--- src/rtl/asic_iopoc_pkg.sv ---
// Shared types for the IO-ring power-on-control sequencer: state encoding,
// per-state pad control decode and counter sizing.
package asic_iopoc_pkg;

  typedef enum logic [2:0] {
    StOff    = 3'd0,
    StSettle = 3'd1,
    StPocRel = 3'd2,
    StEnable = 3'd3,
    StReady  = 3'd4,
    StHold   = 3'd5
  } state_e;

  typedef struct packed {
    logic poc;
    logic pad_enable;
    logic pad_hold_n;
    logic ready;
  } pad_ctrl_t;

  localparam pad_ctrl_t OutOff    = '{poc: 1'b1, pad_enable: 1'b0, pad_hold_n: 1'b0, ready: 1'b0};
  localparam pad_ctrl_t OutPocRel = '{poc: 1'b0, pad_enable: 1'b0, pad_hold_n: 1'b0, ready: 1'b0};
  localparam pad_ctrl_t OutEnable = '{poc: 1'b0, pad_enable: 1'b1, pad_hold_n: 1'b0, ready: 1'b0};
  localparam pad_ctrl_t OutReady  = '{poc: 1'b0, pad_enable: 1'b1, pad_hold_n: 1'b1, ready: 1'b1};
  localparam pad_ctrl_t OutHold   = '{poc: 1'b0, pad_enable: 1'b1, pad_hold_n: 1'b0, ready: 1'b0};

  function automatic int unsigned cnt_width(input int unsigned settle, input int unsigned gap);
    int unsigned m;
    m = (settle > gap) ? settle : gap;
    return $clog2(m + 1);
  endfunction

  function automatic pad_ctrl_t decode(input state_e s);
    case (s)
      StPocRel: return OutPocRel;
      StEnable: return OutEnable;
      StReady:  return OutReady;
      StHold:   return OutHold;
      default:  return OutOff;
    endcase
  endfunction

endpackage

--- src/rtl/asic_iopoc_sync.sv ---
// Multi-flop synchroniser for asynchronous monitor inputs; clears to 0 on reset.
module asic_iopoc_sync #(
  parameter int unsigned SYNC_STAGES = 2
) (
  input  logic clk,
  input  logic rst,
  input  logic d,
  output logic q
);

  logic [SYNC_STAGES-1:0] sync_q;

  always_ff @(posedge clk or posedge rst) begin
    if (rst) begin
      sync_q <= '0;
    end else begin
      sync_q <= {sync_q[SYNC_STAGES-2:0], d};
    end
  end

  assign q = sync_q[SYNC_STAGES-1];

endmodule

--- src/rtl/asic_iopoc_seq.sv ---
// Power-on-control sequencer: holds the IO ring safe until the supply has been
// stable long enough, then releases poc, enables pads and un-holds them.
module asic_iopoc_seq
  import asic_iopoc_pkg::*;
#(
  parameter int unsigned SYNC_STAGES   = 2,
  parameter int unsigned SETTLE_CYCLES = 16,
  parameter int unsigned GAP_CYCLES    = 4
) (
  input  logic       clk,
  input  logic       rst,
  input  logic       vdd_ok_async,
  input  logic       sw_hold,
  output logic       poc,
  output logic       pad_enable,
  output logic       pad_hold_n,
  output logic       ready,
  output logic [2:0] state
);

  localparam int unsigned CntW = cnt_width(SETTLE_CYCLES, GAP_CYCLES);
  localparam logic [CntW-1:0] SettleLast = CntW'(SETTLE_CYCLES - 1);
  localparam logic [CntW-1:0] GapLast    = CntW'(GAP_CYCLES - 1);

  logic            vdd_ok_s;
  state_e          state_q, state_d;
  logic [CntW-1:0] cnt_q, cnt_d, cnt_inc;
  pad_ctrl_t       ctrl_q, ctrl_d;

  asic_iopoc_sync #(
    .SYNC_STAGES(SYNC_STAGES)
  ) u_sync (
    .clk(clk),
    .rst(rst),
    .d  (vdd_ok_async),
    .q  (vdd_ok_s)
  );

  assign cnt_inc = (cnt_q == '1) ? cnt_q : cnt_q + 1'b1;

  always_comb begin
    state_d = state_q;
    cnt_d   = cnt_q;
    case (state_q)
      StOff: begin
        cnt_d = '0;
        if (vdd_ok_s) state_d = StSettle;
      end
      StSettle: begin
        if (cnt_q == SettleLast) begin
          state_d = StPocRel;
          cnt_d   = '0;
        end else begin
          cnt_d = cnt_inc;
        end
      end
      StPocRel: begin
        if (cnt_q == GapLast) begin
          state_d = StEnable;
          cnt_d   = '0;
        end else begin
          cnt_d = cnt_inc;
        end
      end
      StEnable: state_d = StReady;
      StReady:  if (sw_hold) state_d = StHold;
      StHold:   if (!sw_hold) state_d = StReady;
      default: begin
        state_d = StOff;
        cnt_d   = '0;
      end
    endcase
    // Brown-out overrides every other transition, including sw_hold.
    if (!vdd_ok_s && state_q != StOff) begin
      state_d = StOff;
      cnt_d   = '0;
    end
    ctrl_d = decode(state_d);
  end

  always_ff @(posedge clk or posedge rst) begin
    if (rst) begin
      state_q <= StOff;
      cnt_q   <= '0;
      ctrl_q  <= OutOff;
    end else begin
      state_q <= state_d;
      cnt_q   <= cnt_d;
      ctrl_q  <= ctrl_d;
    end
  end

  assign poc        = ctrl_q.poc;
  assign pad_enable = ctrl_q.pad_enable;
  assign pad_hold_n = ctrl_q.pad_hold_n;
  assign ready      = ctrl_q.ready;
  assign state      = state_q;

endmodule

--- config.mk ---
export PLATFORM = ihp-sg13g2
export DESIGN_NAME = asic_iopoc_seq
export DESIGN_NICKNAME = d
export VERILOG_FILES = /design/src/rtl/asic_iopoc_pkg.sv /design/src/rtl/asic_iopoc_sync.sv /design/src/rtl/asic_iopoc_seq.sv
export SDC_FILE = /design/constraint.sdc
export NUM_CORES = 1
export LEC_CHECK = 0
export BUFFER_PORTS_ARGS = -buffer_cell sg13g2_buf_4
export CORE_AREA = 20 20 83 86
export DETAILED_ROUTE_END_ITERATION = 7
export DIE_AREA = 0 0 103 106
export PLACE_DENSITY_LB_ADDON = 0.2
export SLEW_MARGIN = 20
export SYNTH_ARGS = -nofsm -noshare
export SYNTH_HDL_FRONTEND = slang
export SYNTH_SLANG_ARGS = --single-unit
export TNS_END_PERCENT = 10
--- constraint.sdc ---
create_clock -name clk -period 1.2 [get_ports clk]
set_input_delay 0.06 -clock clk [delete_from_list [all_inputs] [get_ports clk]]
set_output_delay 0.06 -clock clk [all_outputs]
set_load 0.05 [all_outputs]
== After elaboration in Yosys (flattened, before gate mapping) ==
Index checks and enable logic that the tools add are counted.
Word-level totals
  register bits after elaboration: 14
  input port bits: 4
  output and inout port bits: 7
  word-level logic and storage cells: 40
Operators by class
  add/subtract/negate cells: 1
  equal/unequal tests: 13
  muxes and demuxes: 13
  reductions and logical operators: 6
Operators with widths (number)
  2-to-1 mux 5 bit: 4
  2-to-1 mux 3 bit: 6
  one-hot mux 3 bit (6 select lines): 1
  one-hot mux 5 bit (3 select lines): 1
  equality test 3 x 2 -> 1 bit (second input constant): 4
  equality test 3 bit (second input constant): 4
  one-hot mux 4 bit (3 select lines): 1
  adder 5 x 1 -> 5 bit (second input constant): 1
  equality test 5 x 2 -> 1 bit (second input constant): 1
  equality test 5 x 4 -> 1 bit (second input constant): 1
  equality test 5 bit (second input constant): 1
  equality test 3 x 1 -> 1 bit (second input constant): 1
  logical NOT 3 bit: 1
  nonzero test 3 bit: 1
  OR reduction 3 bit: 1
  != test 2 x 1 -> 1 bit (second input constant): 1
  OR reduction 2 bit: 1
  logical AND 1 bit: 1
  logical NOT 1 bit: 1

== Depth between registers and ports, before layout ==
Gate-level depths: netlist (run 1).
  word-level depth: 7
  gate-level depth with buffers: 6
  gate-level depth less buffers: 4

== Modules after synthesis ==
Synthesis (run 1) repeated with hierarchy kept, for this count alone.
Second synthesis, totals
  cell total of the unflattened synthesis: 72
  area total of the unflattened synthesis: 1184.8 um^2
By module, submodules not included
  asic_iopoc_seq: times used 1, cells each 69, area each 1079.6 um^2, seq. area each 538.9 um^2
  asic_iopoc_sync: times used 1, cells each 3, area each 105.2 um^2, seq. area each 98.0 um^2

== Least setup slack after synthesis (run 1) ==
OpenSTA, ideal clock, no wires.
  kind: reg-to-reg
  start point: register state_q[1], in the netlist state[1]
  end point: register cnt_q[2]
  data arrival time: 0.947 ns
  path slack: 0.136 ns
  cell stages (with the launch flop): 7
  buffers on the path: 2
  period minus slack after synthesis: 1.064 ns
  cell sequence: dfrbpq_1 buf_8 xor2_1 nand3b_1 buf_4 nor4_2 a21o_1
On the way
  word-level cells in the longest chain between the ends: 4
Ends and longest elaborated chain
  start, declared: line asic_iopoc_seq.sv:26  | state_e state_q, state_d;
  start signal, assigned: line asic_iopoc_seq.sv:83  | state_q <= StOff;
  start signal, assigned: line asic_iopoc_seq.sv:87  | state_q <= state_d;
  equality test 3 bit / equality test 3 x 2 -> 1 bit (equally long branches): line asic_iopoc_seq.sv:44  | case (state_q)
  OR reduction 3 bit (no line)
  one-hot mux 5 bit (3 select lines): line asic_iopoc_seq.sv:44
  2-to-1 mux 5 bit: line asic_iopoc_seq.sv:74  | if (!vdd_ok_s && state_q != StOff) begin
  end signal, assigned: line asic_iopoc_seq.sv:88  | cnt_q <= cnt_d;
  end, declared: line asic_iopoc_seq.sv:27  | logic [CntW-1:0] cnt_q, cnt_d, cnt_inc;
Several ways; a longest one is shown, not always the timed one.
A chain may end at the register's enable or synchronous reset.

== Worst setup path in the final report (run 1) ==
  start point: register state_q[1], in the netlist state[1]
  end point: register cnt_q[1]
The elaborated chain is that of the path after synthesis.

==> results of run 1 <==
==> cells by family after synthesis <==
family | share of synthesized area, %
simple gates | 22.0
buf+inv | 7.45
xor+xnor | 1.22
compound gates | 16.0
flops | 53.3
==> Yosys cell counts (2+ instances only) <==
| library cell | number |
|---|---|
| dfrbpq_1 | 13 |
| nand2b_1 | 6 |
| nor2_1 | 4 |
| a21oi_1 | 5 |
| nor4_1 | 2 |
| nand2_1 | 3 |
| nand4_1 | 2 |
| a221oi_1 | 2 |
| nand3b_1 | 2 |
| or2_1 | 2 |
| inv_1 | 8 |
| o21ai_1 | 6 |
| nor3_1 | 2 |
| a21o_1 | 4 |
==> per-stage QoR <==
step	std cells	setup slack, ns	util, %	total power, mW
after global routing	87	0.0711	36.6	0.796
final	87	0.161	36.6	0.770
after CTS	87	0.171	36.6	0.777
after floorplan	70	0.136	-	0.624
after global placement	82	0.192	35.3	0.640
after detailed placement	82	0.202	35.3	0.639
==> routing by layer <==
layer	up-vias	track usage [%]
Metal3	6	4.90
Metal4	0	0
Metal5	-	0
Metal2	250	5.89
Metal1	284	-
==> power by group <==
group          switching, mW  internal [mW]
Combinational         0.0214         0.0166
Clock                 0.0889         0.0529
Sequential           0.00556          0.585
==> critical path, cell delays in order (launching register included) <==
cell and delay (ns):
dfrbpq_1 0.26, buf_1 0.14, nand3b_1 0.15, a21o_1 0.20
o21ai_1 0.06, a21o_1 0.12
==> what timing repair did <==
action,4_1_cts,5_1_grt
endpoints found under the hold margin,1,0
setup buffers,0,0
hold buffers,1,0
==> path summary, 6_finish.rpt <==
path	cells after the start	end	slack, ns	from
max	5	cnt_q[1]$_DFFE_PP0P_	0.16	state[1]$_DFF_PP0_
min	3	pad_hold_n$_DFF_PP0_	0.13	sw_hold
max reg2reg	5	cnt_q[1]$_DFFE_PP0P_	0.16	state[1]$_DFF_PP0_
min reg2reg	0	u_sync.sync_q[1]$_DFF_PP0_	0.21	u_sync.sync_q[0]$_DFF_PP0_
max in group asynchronous	3	state[1]$_DFF_PP0_	0.80	rst
min in group asynchronous	2	cnt_q[0]$_DFFE_PP0P_	0.20	rst
==> flip-flops by register name, summed over array words and instances (netlist names) <==
signal / flops
state: 3
pad_hold_n: 1
cnt_q: 5
u_sync.sync_q: 2
pad_enable: 1
poc: 1
==> cell type report <==
type / count / area [µm²]
timing repair buffer: 16 / 200
fill: 235 / 2390
clock buffer: 3 / 27.2
sequential: 13 / 637
multi-input combinational: 46 / 468
inverter: 8 / 43.5
clock inverter: 1 / 5.44
==> impl_metrics.json, run 1 <==
{
  "yosys_warnings": 1,
  "fin_nets": 92,
  "areaGrowthSynthToFinish_pct": 15.7,
  "antenna_found_initial": 0,
  "critical_path.max_fanout": 6,
  "hold_violations": 0,
  "rows": 16,
  "die_height_um": 106,
  "drv_slew": 0,
  "min_path_type": "primary input to flop",
  "dp_hpwl_um": 1490,
  "drt-initial-drc-count": 45,
  "cts.sinks": 13,
  "stdcell_area_um2": 1380,
  "synth.area.top_cells": "dfrbpq_1, nand2b_1, o21ai_1",
  "syn-num-nets": 74,
  "max_slew_margin_pct": 90.1,
  "ctsResizeCount": 0,
  "fin_worst_skew_ns": 0.000927,
  "ir_worst_vdd_mv": 5.10,
  "dieArea_um2": 10900,
  "grt_overflow_total": 0,
  "track_usage_pct": 2.67,
  "period_share_pct": 86.6,
  "synth_top_area_cell": "dfrbpq_1",
  "netlist.area_leader.share_pct": 53.3,
  "synth_cell_types": 23,
  "rsz0062_at_grt": "no",
  "pin_count": 11,
  "grt_max_degree": 9,
  "crit_path_end_kind": "flop",
  "initial_core_util_pct": 31.6,
  "io_buffers": 10,
  "synth-seq-cells": 13,
  "ys_seq_area_share_pct": 53.3,
  "drv_cap": 0,
  "drive_gt1_share_pct": 17.2,
  "cts_tree": "built",
  "holdWs_ns": 0.128,
  "cts_buffers": 3,
  "synthFlopType": "dfrbpq_1",
  "status": "completed",
  "tap_cells": 0,
  "htreeDepth": 1,
  "layout_commonest_cell": "dfrbpq_1",
  "ant_nets": 0,
  "synth_area_per_cell_um2": 17.1,
  "viasPerCell": 6.21,
  "wl_um": 1930,
  "vias": 540,
  "drv_fanout": 0,
  "dr.max_layer_used": "Metal4",
  "setup_tns_ns": 0,
  "leakage_nw": 157,
  "dr.pass1.iters": 4,
  "cp-start-kind": "flop",
  "clock_path_buffers": 2,
  "tightest_slew_ns": 0.248,
  "root_buffer": "buf_2",
  "place_area_um2": 1330,
  "path_class": "flop to flop",
  "first_global_vias": 559,
  "fin_crit_ns": 1.04,
  "final_cell_mix": "dfrbpq_1, buf_4, inv_1",
  "power.density_nw_per_um2": 558,
  "wl_metal3_um": 1020,
  "wl_metal2_um": 879,
  "path_clk_slew_ns": 0.08,
  "core_region_area_um2": 3770,
  "finalSetupViolCount": 0,
  "drcViolationCount": 0,
  "synthCells": 70,
  "clock_latency_ns": 0.17,
  "die_x_um": 103,
  "gp_congestion": 0.495,
  "cp.required_ns": 1.26,
  "syn_area_um2": 1190,
  "num_antenna_cells": 0,
  "wire_per_inst_um": 22.2,
  "wl_metal4_um": 35,
  "max_freq_mhz": 962,
  "grt_first_pass_wirelength_um": 3240,
  "critPathArrivalTime_ns": 1.10
}
(Power assumes the default switching activity.)
==> run 2: changes to the inputs <==
CTS_BUF_LIST = sg13g2_buf_4 sg13g2_buf_8 sg13g2_buf_16   (was not set)
PLACE_DENSITY_LB_ADDON = not set   (was 0.2)
==> impl_metrics.json, run 2 (synthesis gave the netlist of run 1 again) <==
{
  "fin_worst_skew_ns": 0.00128,
  "path_clk_slew_ns": 0.05,
  "pin_count": 11,
  "grt_overflow_total": 0,
  "power.density_nw_per_um2": 585,
  "largest_register": "cnt_q",
  "hold_violations": 0,
  "leakage_nw": 158,
  "stdcell_area_um2": 1400,
  "crit_path_end_kind": "flop",
  "viasPerCell": 6.22,
  "critical_path.max_fanout": 6,
  "htreeDepth": 1,
  "clock_path_buffers": 2,
  "power_mw": 0.818,
  "cp-start-kind": "flop",
  "rsz0062_at_grt": "no",
  "io_buffers": 10,
  "areaGrowthSynthToFinish_pct": 17.0,
  "finalSetupViolCount": 0,
  "critPathArrivalTime_ns": 1.08,
  "cts_tree": "built",
  "period_share_pct": 85.3,
  "cp.required_ns": 1.26,
  "drv_fanout": 0,
  "fin_nets": 92,
  "rows": 16,
  "die_height_um": 106,
  "grt_max_degree": 9,
  "stdcell_count": 87,
  "max_freq_mhz": 977,
  "fin_crit_ns": 1.02,
  "vias": 541,
  "track_usage_pct": 2.63,
  "max_slew_margin_pct": 90.2,
  "largest_reg_flops": 5,
  "antenna_found_initial": 0,
  "wire_per_inst_um": 22.0,
  "initial_core_util_pct": 31.6,
  "cts_buffers": 3,
  "final_cell_mix": "buf_4, dfrbpq_1, inv_1",
  "fin_util_pct": 37.0,
  "drcViolationCount": 0,
  "post-cts-setup-buffers": 0,
  "num_antenna_cells": 0,
  "cts.sinks": 13,
  "gp_congestion": 0.492,
  "grt_first_pass_wirelength_um": 3050,
  "first_global_vias": 520,
  "die_x_um": 103,
  "drv_slew": 0,
  "place_area_um2": 1330,
  "dpl.cell_count": 82,
  "status": "completed",
  "dr.pass1.iters": 4,
  "path_class": "flop to flop",
  "tightest_slew_ns": 0.246,
  "core_region_area_um2": 3770,
  "clock_latency_ns": 0.17,
  "dp_hpwl_um": 1540,
  "setup_tns_ns": 0,
  "ir_worst_vdd_mv": 9.63,
  "drive_gt1_share_pct": 17.2,
  "wl_um": 1910,
  "drv_cap": 0,
  "ctsResizeCount": 0,
  "drt-initial-drc-count": 57,
  "tap_cells": 0,
  "min_path_type": "primary input to flop",
  "postCtsHoldBufs": 1,
  "root_buffer": "buf_4",
  "ant_nets": 0,
  "dieArea_um2": 10900
}
## run 2: cell count changes in the layout (fill, tap and decap cells not counted)
cell	previous run	this run
buf_4	10	13
buf_2	4	1
## run 2: worst paths after layout
path,start,to,slack (ns),depth (start not counted)
worst max-delay path,state[1]$_DFF_PP0_,cnt_q[1]$_DFFE_PP0P_,0.18,5
worst min-delay path,sw_hold,pad_hold_n$_DFF_PP0_,0.13,3
worst max register to register,state[1]$_DFF_PP0_,cnt_q[1]$_DFFE_PP0P_,0.18,5
worst min register to register,u_sync.sync_q[0]$_DFF_PP0_,u_sync.sync_q[1]$_DFF_PP0_,0.20,0
max in group asynchronous,rst,u_sync.sync_q[1]$_DFF_PP0_,0.80,3
min in group asynchronous,rst,cnt_q[0]$_DFFE_PP0P_,0.20,2
## run 2: area by class of cell
class                      count  area, µm²
inverter                       8       43.5
multi-input combinational     46        468
sequential                    13        637
clock buffer                   3       43.5
clock inverter                 1       5.44
fill                         230       2380
timing repair buffer          16        200
## run 2: worst max-delay path: stages (launching register included)
cell and delay [ns]:
dfrbpq_1 0.24, buf_1 0.14, nand3b_1 0.14, a21o_1 0.20
o21ai_1 0.06, a21o_1 0.12
## run 2: through the flow
stage	setup slack [ns]	hold WS, ns
3_5_place_dp	0.198	0.152
5_1_grt	0.110	0.131
3_3_place_gp	0.214	0.153
6_report	0.176	0.131
4_1_cts	0.179	0.123
2_1_floorplan	0.136	0.0922
## run 2: report_power, final
part	switching [mW]	internal, mW	total, mW
logic	0.0213	0.0166	0.0380
registers	0.00590	0.590	0.596
clock network	0.0894	0.0947	0.184
total	0.117	0.701	0.818
## run 2: routing by layer
| layer | GRT usage [%] | wire, µm |
|---|---|---|
| Metal2 | 6.07 | 947 |
| Metal4 | 0 | 30 |
| Metal3 | 4.64 | 935 |
| Metal5 | 0 | 0 |
==> run 3: changes to the inputs <==
--- a/config.mk
+++ b/config.mk
@@ -11,4 +11,5 @@
 export DETAILED_ROUTE_END_ITERATION = 7
 export DIE_AREA = 0 0 103 106
+export PLACE_DENSITY = 0.46
 export SLEW_MARGIN = 20
 export SYNTH_ARGS = -nofsm -noshare
==> constraint.sdc (replaced) <==
create_clock -name clk -period 1.2 [get_ports clk]
set_input_delay 0.06 -clock clk [delete_from_list [all_inputs] [get_ports clk]]
set_output_delay 0.06 -clock clk [all_outputs]
set_load 0.1 [all_outputs]
==> impl_metrics.json, run 3 (synthesis gave the netlist of run 1 again) <==
{
  "status": "completed",
  "grt_first_pass_wirelength_um": 3140,
  "dp_hpwl_um": 1520,
  "root_buffer": "buf_4",
  "cts_buffers": 3,
  "tightest_slew_ns": 0.291,
  "antenna_found_initial": 0,
  "vias": 531,
  "p_switching_mw": 0.127,
  "core_region_area_um2": 3770,
  "cp_num_buf_inv": 0,
  "multi_input_area_um2": 468,
  "setup_tns_ns": 0,
  "wl_um": 1980,
  "path_class": "flop to flop",
  "drv_cap": 0,
  "fin_crit_ns": 1.08,
  "die_height_um": 106,
  "post-cts-setup-buffers": 0,
  "r2r-start": "state[0]$_DFF_PP0_",
  "crit_slowest_cell": "nand3b_1",
  "r2r_setup_slack_ns": 0.12,
  "io_buffers": 10,
  "initial_core_util_pct": 31.6,
  "hold_violations": 0,
  "grt_max_degree": 8,
  "seq_area_um2": 639,
  "max_slew_margin_pct": 88.4,
  "rows": 16,
  "final_cell_mix": "buf_4, dfrbpq_1, inv_1",
  "fillerInstances": 254,
  "power.density_nw_per_um2": 598,
  "crit_path_end_kind": "flop",
  "hold_start": "sw_hold",
  "max_freq_mhz": 929,
  "postCtsHoldBufs": 1,
  "combPwrFrac_pct": 4.7,
  "wire_per_inst_um": 23.2,
  "grt_overflow_total": 0,
  "clock_path_buffers": 2,
  "cts_tree": "built",
  "seqPwrFrac_pct": 72.1,
  "rsz0062_at_grt": "no",
  "grtUsagemetal4_pct": 0,
  "grt_util_metal2_pct": 7.17,
  "cp.required_ns": 1.26,
  "holdPathEnd": "pad_hold_n$_DFF_PP0_",
  "gp_congestion": 0.501,
  "swShare_pct": 15.4,
  "cp_slowest_stage_delay_ns": 0.27,
  "top_usage_layer": "Metal2",
  "dr.pass1.iters": 4,
  "drive_gt1_share_pct": 18.8,
  "drv_slew": 0,
  "ant_nets": 0,
  "layout_commonest_cell": "buf_4",
  "clock_latency_ns": 0.18,
  "path_clk_slew_ns": 0.05,
  "grtUsagemetal3_pct": 4.21,
  "drv_fanout": 0,
  "leakage_nw": 153,
  "track_usage_pct": 2.74,
  "viasPerCell": 6.25,
  "cp-start-kind": "flop",
  "min_path_type": "primary input to flop",
  "critPathArrivalTime_ns": 1.14,
  "first_global_vias": 501,
  "finalSetupViolCount": 0,
  "dieArea_um2": 10900,
  "worstPathCellList": "xor2_1, nand3b_1, o21ai_1, a21o_1",
  "p_clk_share_pct": 23.2,
  "reg2reg_depth": 4,
  "critical_path.max_fanout": 7,
  "fin_nets": 90,
  "ctsResizeCount": 0,
  "fin_util_pct": 36.7,
  "largest_register": "cnt_q",
  "tap_cells": 0,
  "min_path_cells": 3,
  "pin_count": 11,
  "fin_worst_skew_ns": 0.00118,
  "drcViolationCount": 0,
  "internal_power_mw": 0.700,
  "die_x_um": 103,
  "cts.sinks": 13,
  "path_delay_family": "compound AO/OA/AOI/OAI gates",
  "period_share_pct": 89.7,
  "largest_reg_flops": 5,
  "r2r-end": "cnt_q[1]$_DFFE_PP0P_",
  "areaGrowthSynthToFinish_pct": 16.0,
  "ir_worst_vdd_mv": 3.25,
  "htreeDepth": 1,
  "num_antenna_cells": 0,
  "drt-initial-drc-count": 58
}
-- run 3: cell types whose count changed in the layout (fill, tap and decap cells not counted), sizes merged --
cell and delta:
buf -2
-- run 3: routing by layer --
metal,routed length [µm],vias to the layer above
Metal1,-,283
Metal2,988,242
Metal3,972,6
Metal4,15,0
Metal5,0,-
-- run 3: worst max path at each step --
stage / from / end / slack (ns) / cells after the start
4_1_cts: state[0]$_DFF_PP0_ / cnt_q[1]$_DFFE_PP0P_ / 0.12 / 4
5_1_grt: state[0]$_DFF_PP0_ / cnt_q[1]$_DFFE_PP0P_ / 0.005 / 4
2_1_floorplan: state[0]$_DFF_PP0_ / cnt_q[2]$_DFFE_PP0P_ / 0.001 / 5
3_3_place_gp: state[0]$_DFF_PP0_ / cnt_q[1]$_DFFE_PP0P_ / 0.18 / 4
3_5_place_dp: state[0]$_DFF_PP0_ / cnt_q[1]$_DFFE_PP0P_ / 0.14 / 4
6_report: state[0]$_DFF_PP0_ / cnt_q[1]$_DFFE_PP0P_ / 0.12 / 4
-- run 3: through the flow --
| step | std cells | hold slack (ns) | power (mW) | area [µm²] | worst slack (ns) |
|---|---|---|---|---|---|
| floorplan | 70 | 0.0922 | 0.628 | 1200 | 0.00125 |
| global placement | 80 | 0.152 | 0.642 | 1320 | 0.181 |
| detailed placement | 80 | 0.153 | 0.642 | 1320 | 0.144 |
| CTS | 85 | 0.116 | 0.832 | 1380 | 0.118 |
| global route | 85 | 0.124 | 0.853 | 1380 | 0.00453 |
| finish | 85 | 0.117 | 0.827 | 1380 | 0.123 |
-- run 3: area by class of cell --
type                       count  share of cell area [%]
clock buffer                   3                    3.15
timing repair buffer          14                    13.4
inverter                       8                    3.15
clock inverter                 1                   0.393
multi-input combinational     46                    33.8
sequential                    13                    46.1
-- run 3: power by group through the flow --
stage	combinational [mW]	clock (mW)	sequential, mW
2_1_floorplan	0.0179	0	0.610
3_3_place_gp	0.0376	0	0.605
3_5_place_dp	0.0378	0	0.604
4_1_cts	0.0400	0.196	0.596
5_1_grt	0.0430	0.214	0.596
6_report	0.0392	0.192	0.596
-- run 3: worst reg2reg max path: stages, from the launching register on --
cell	delay (ns)
dfrbpq_1	0.26
xor2_1	0.13
nand3b_1	0.27
o21ai_1	0.16
a21o_1	0.13
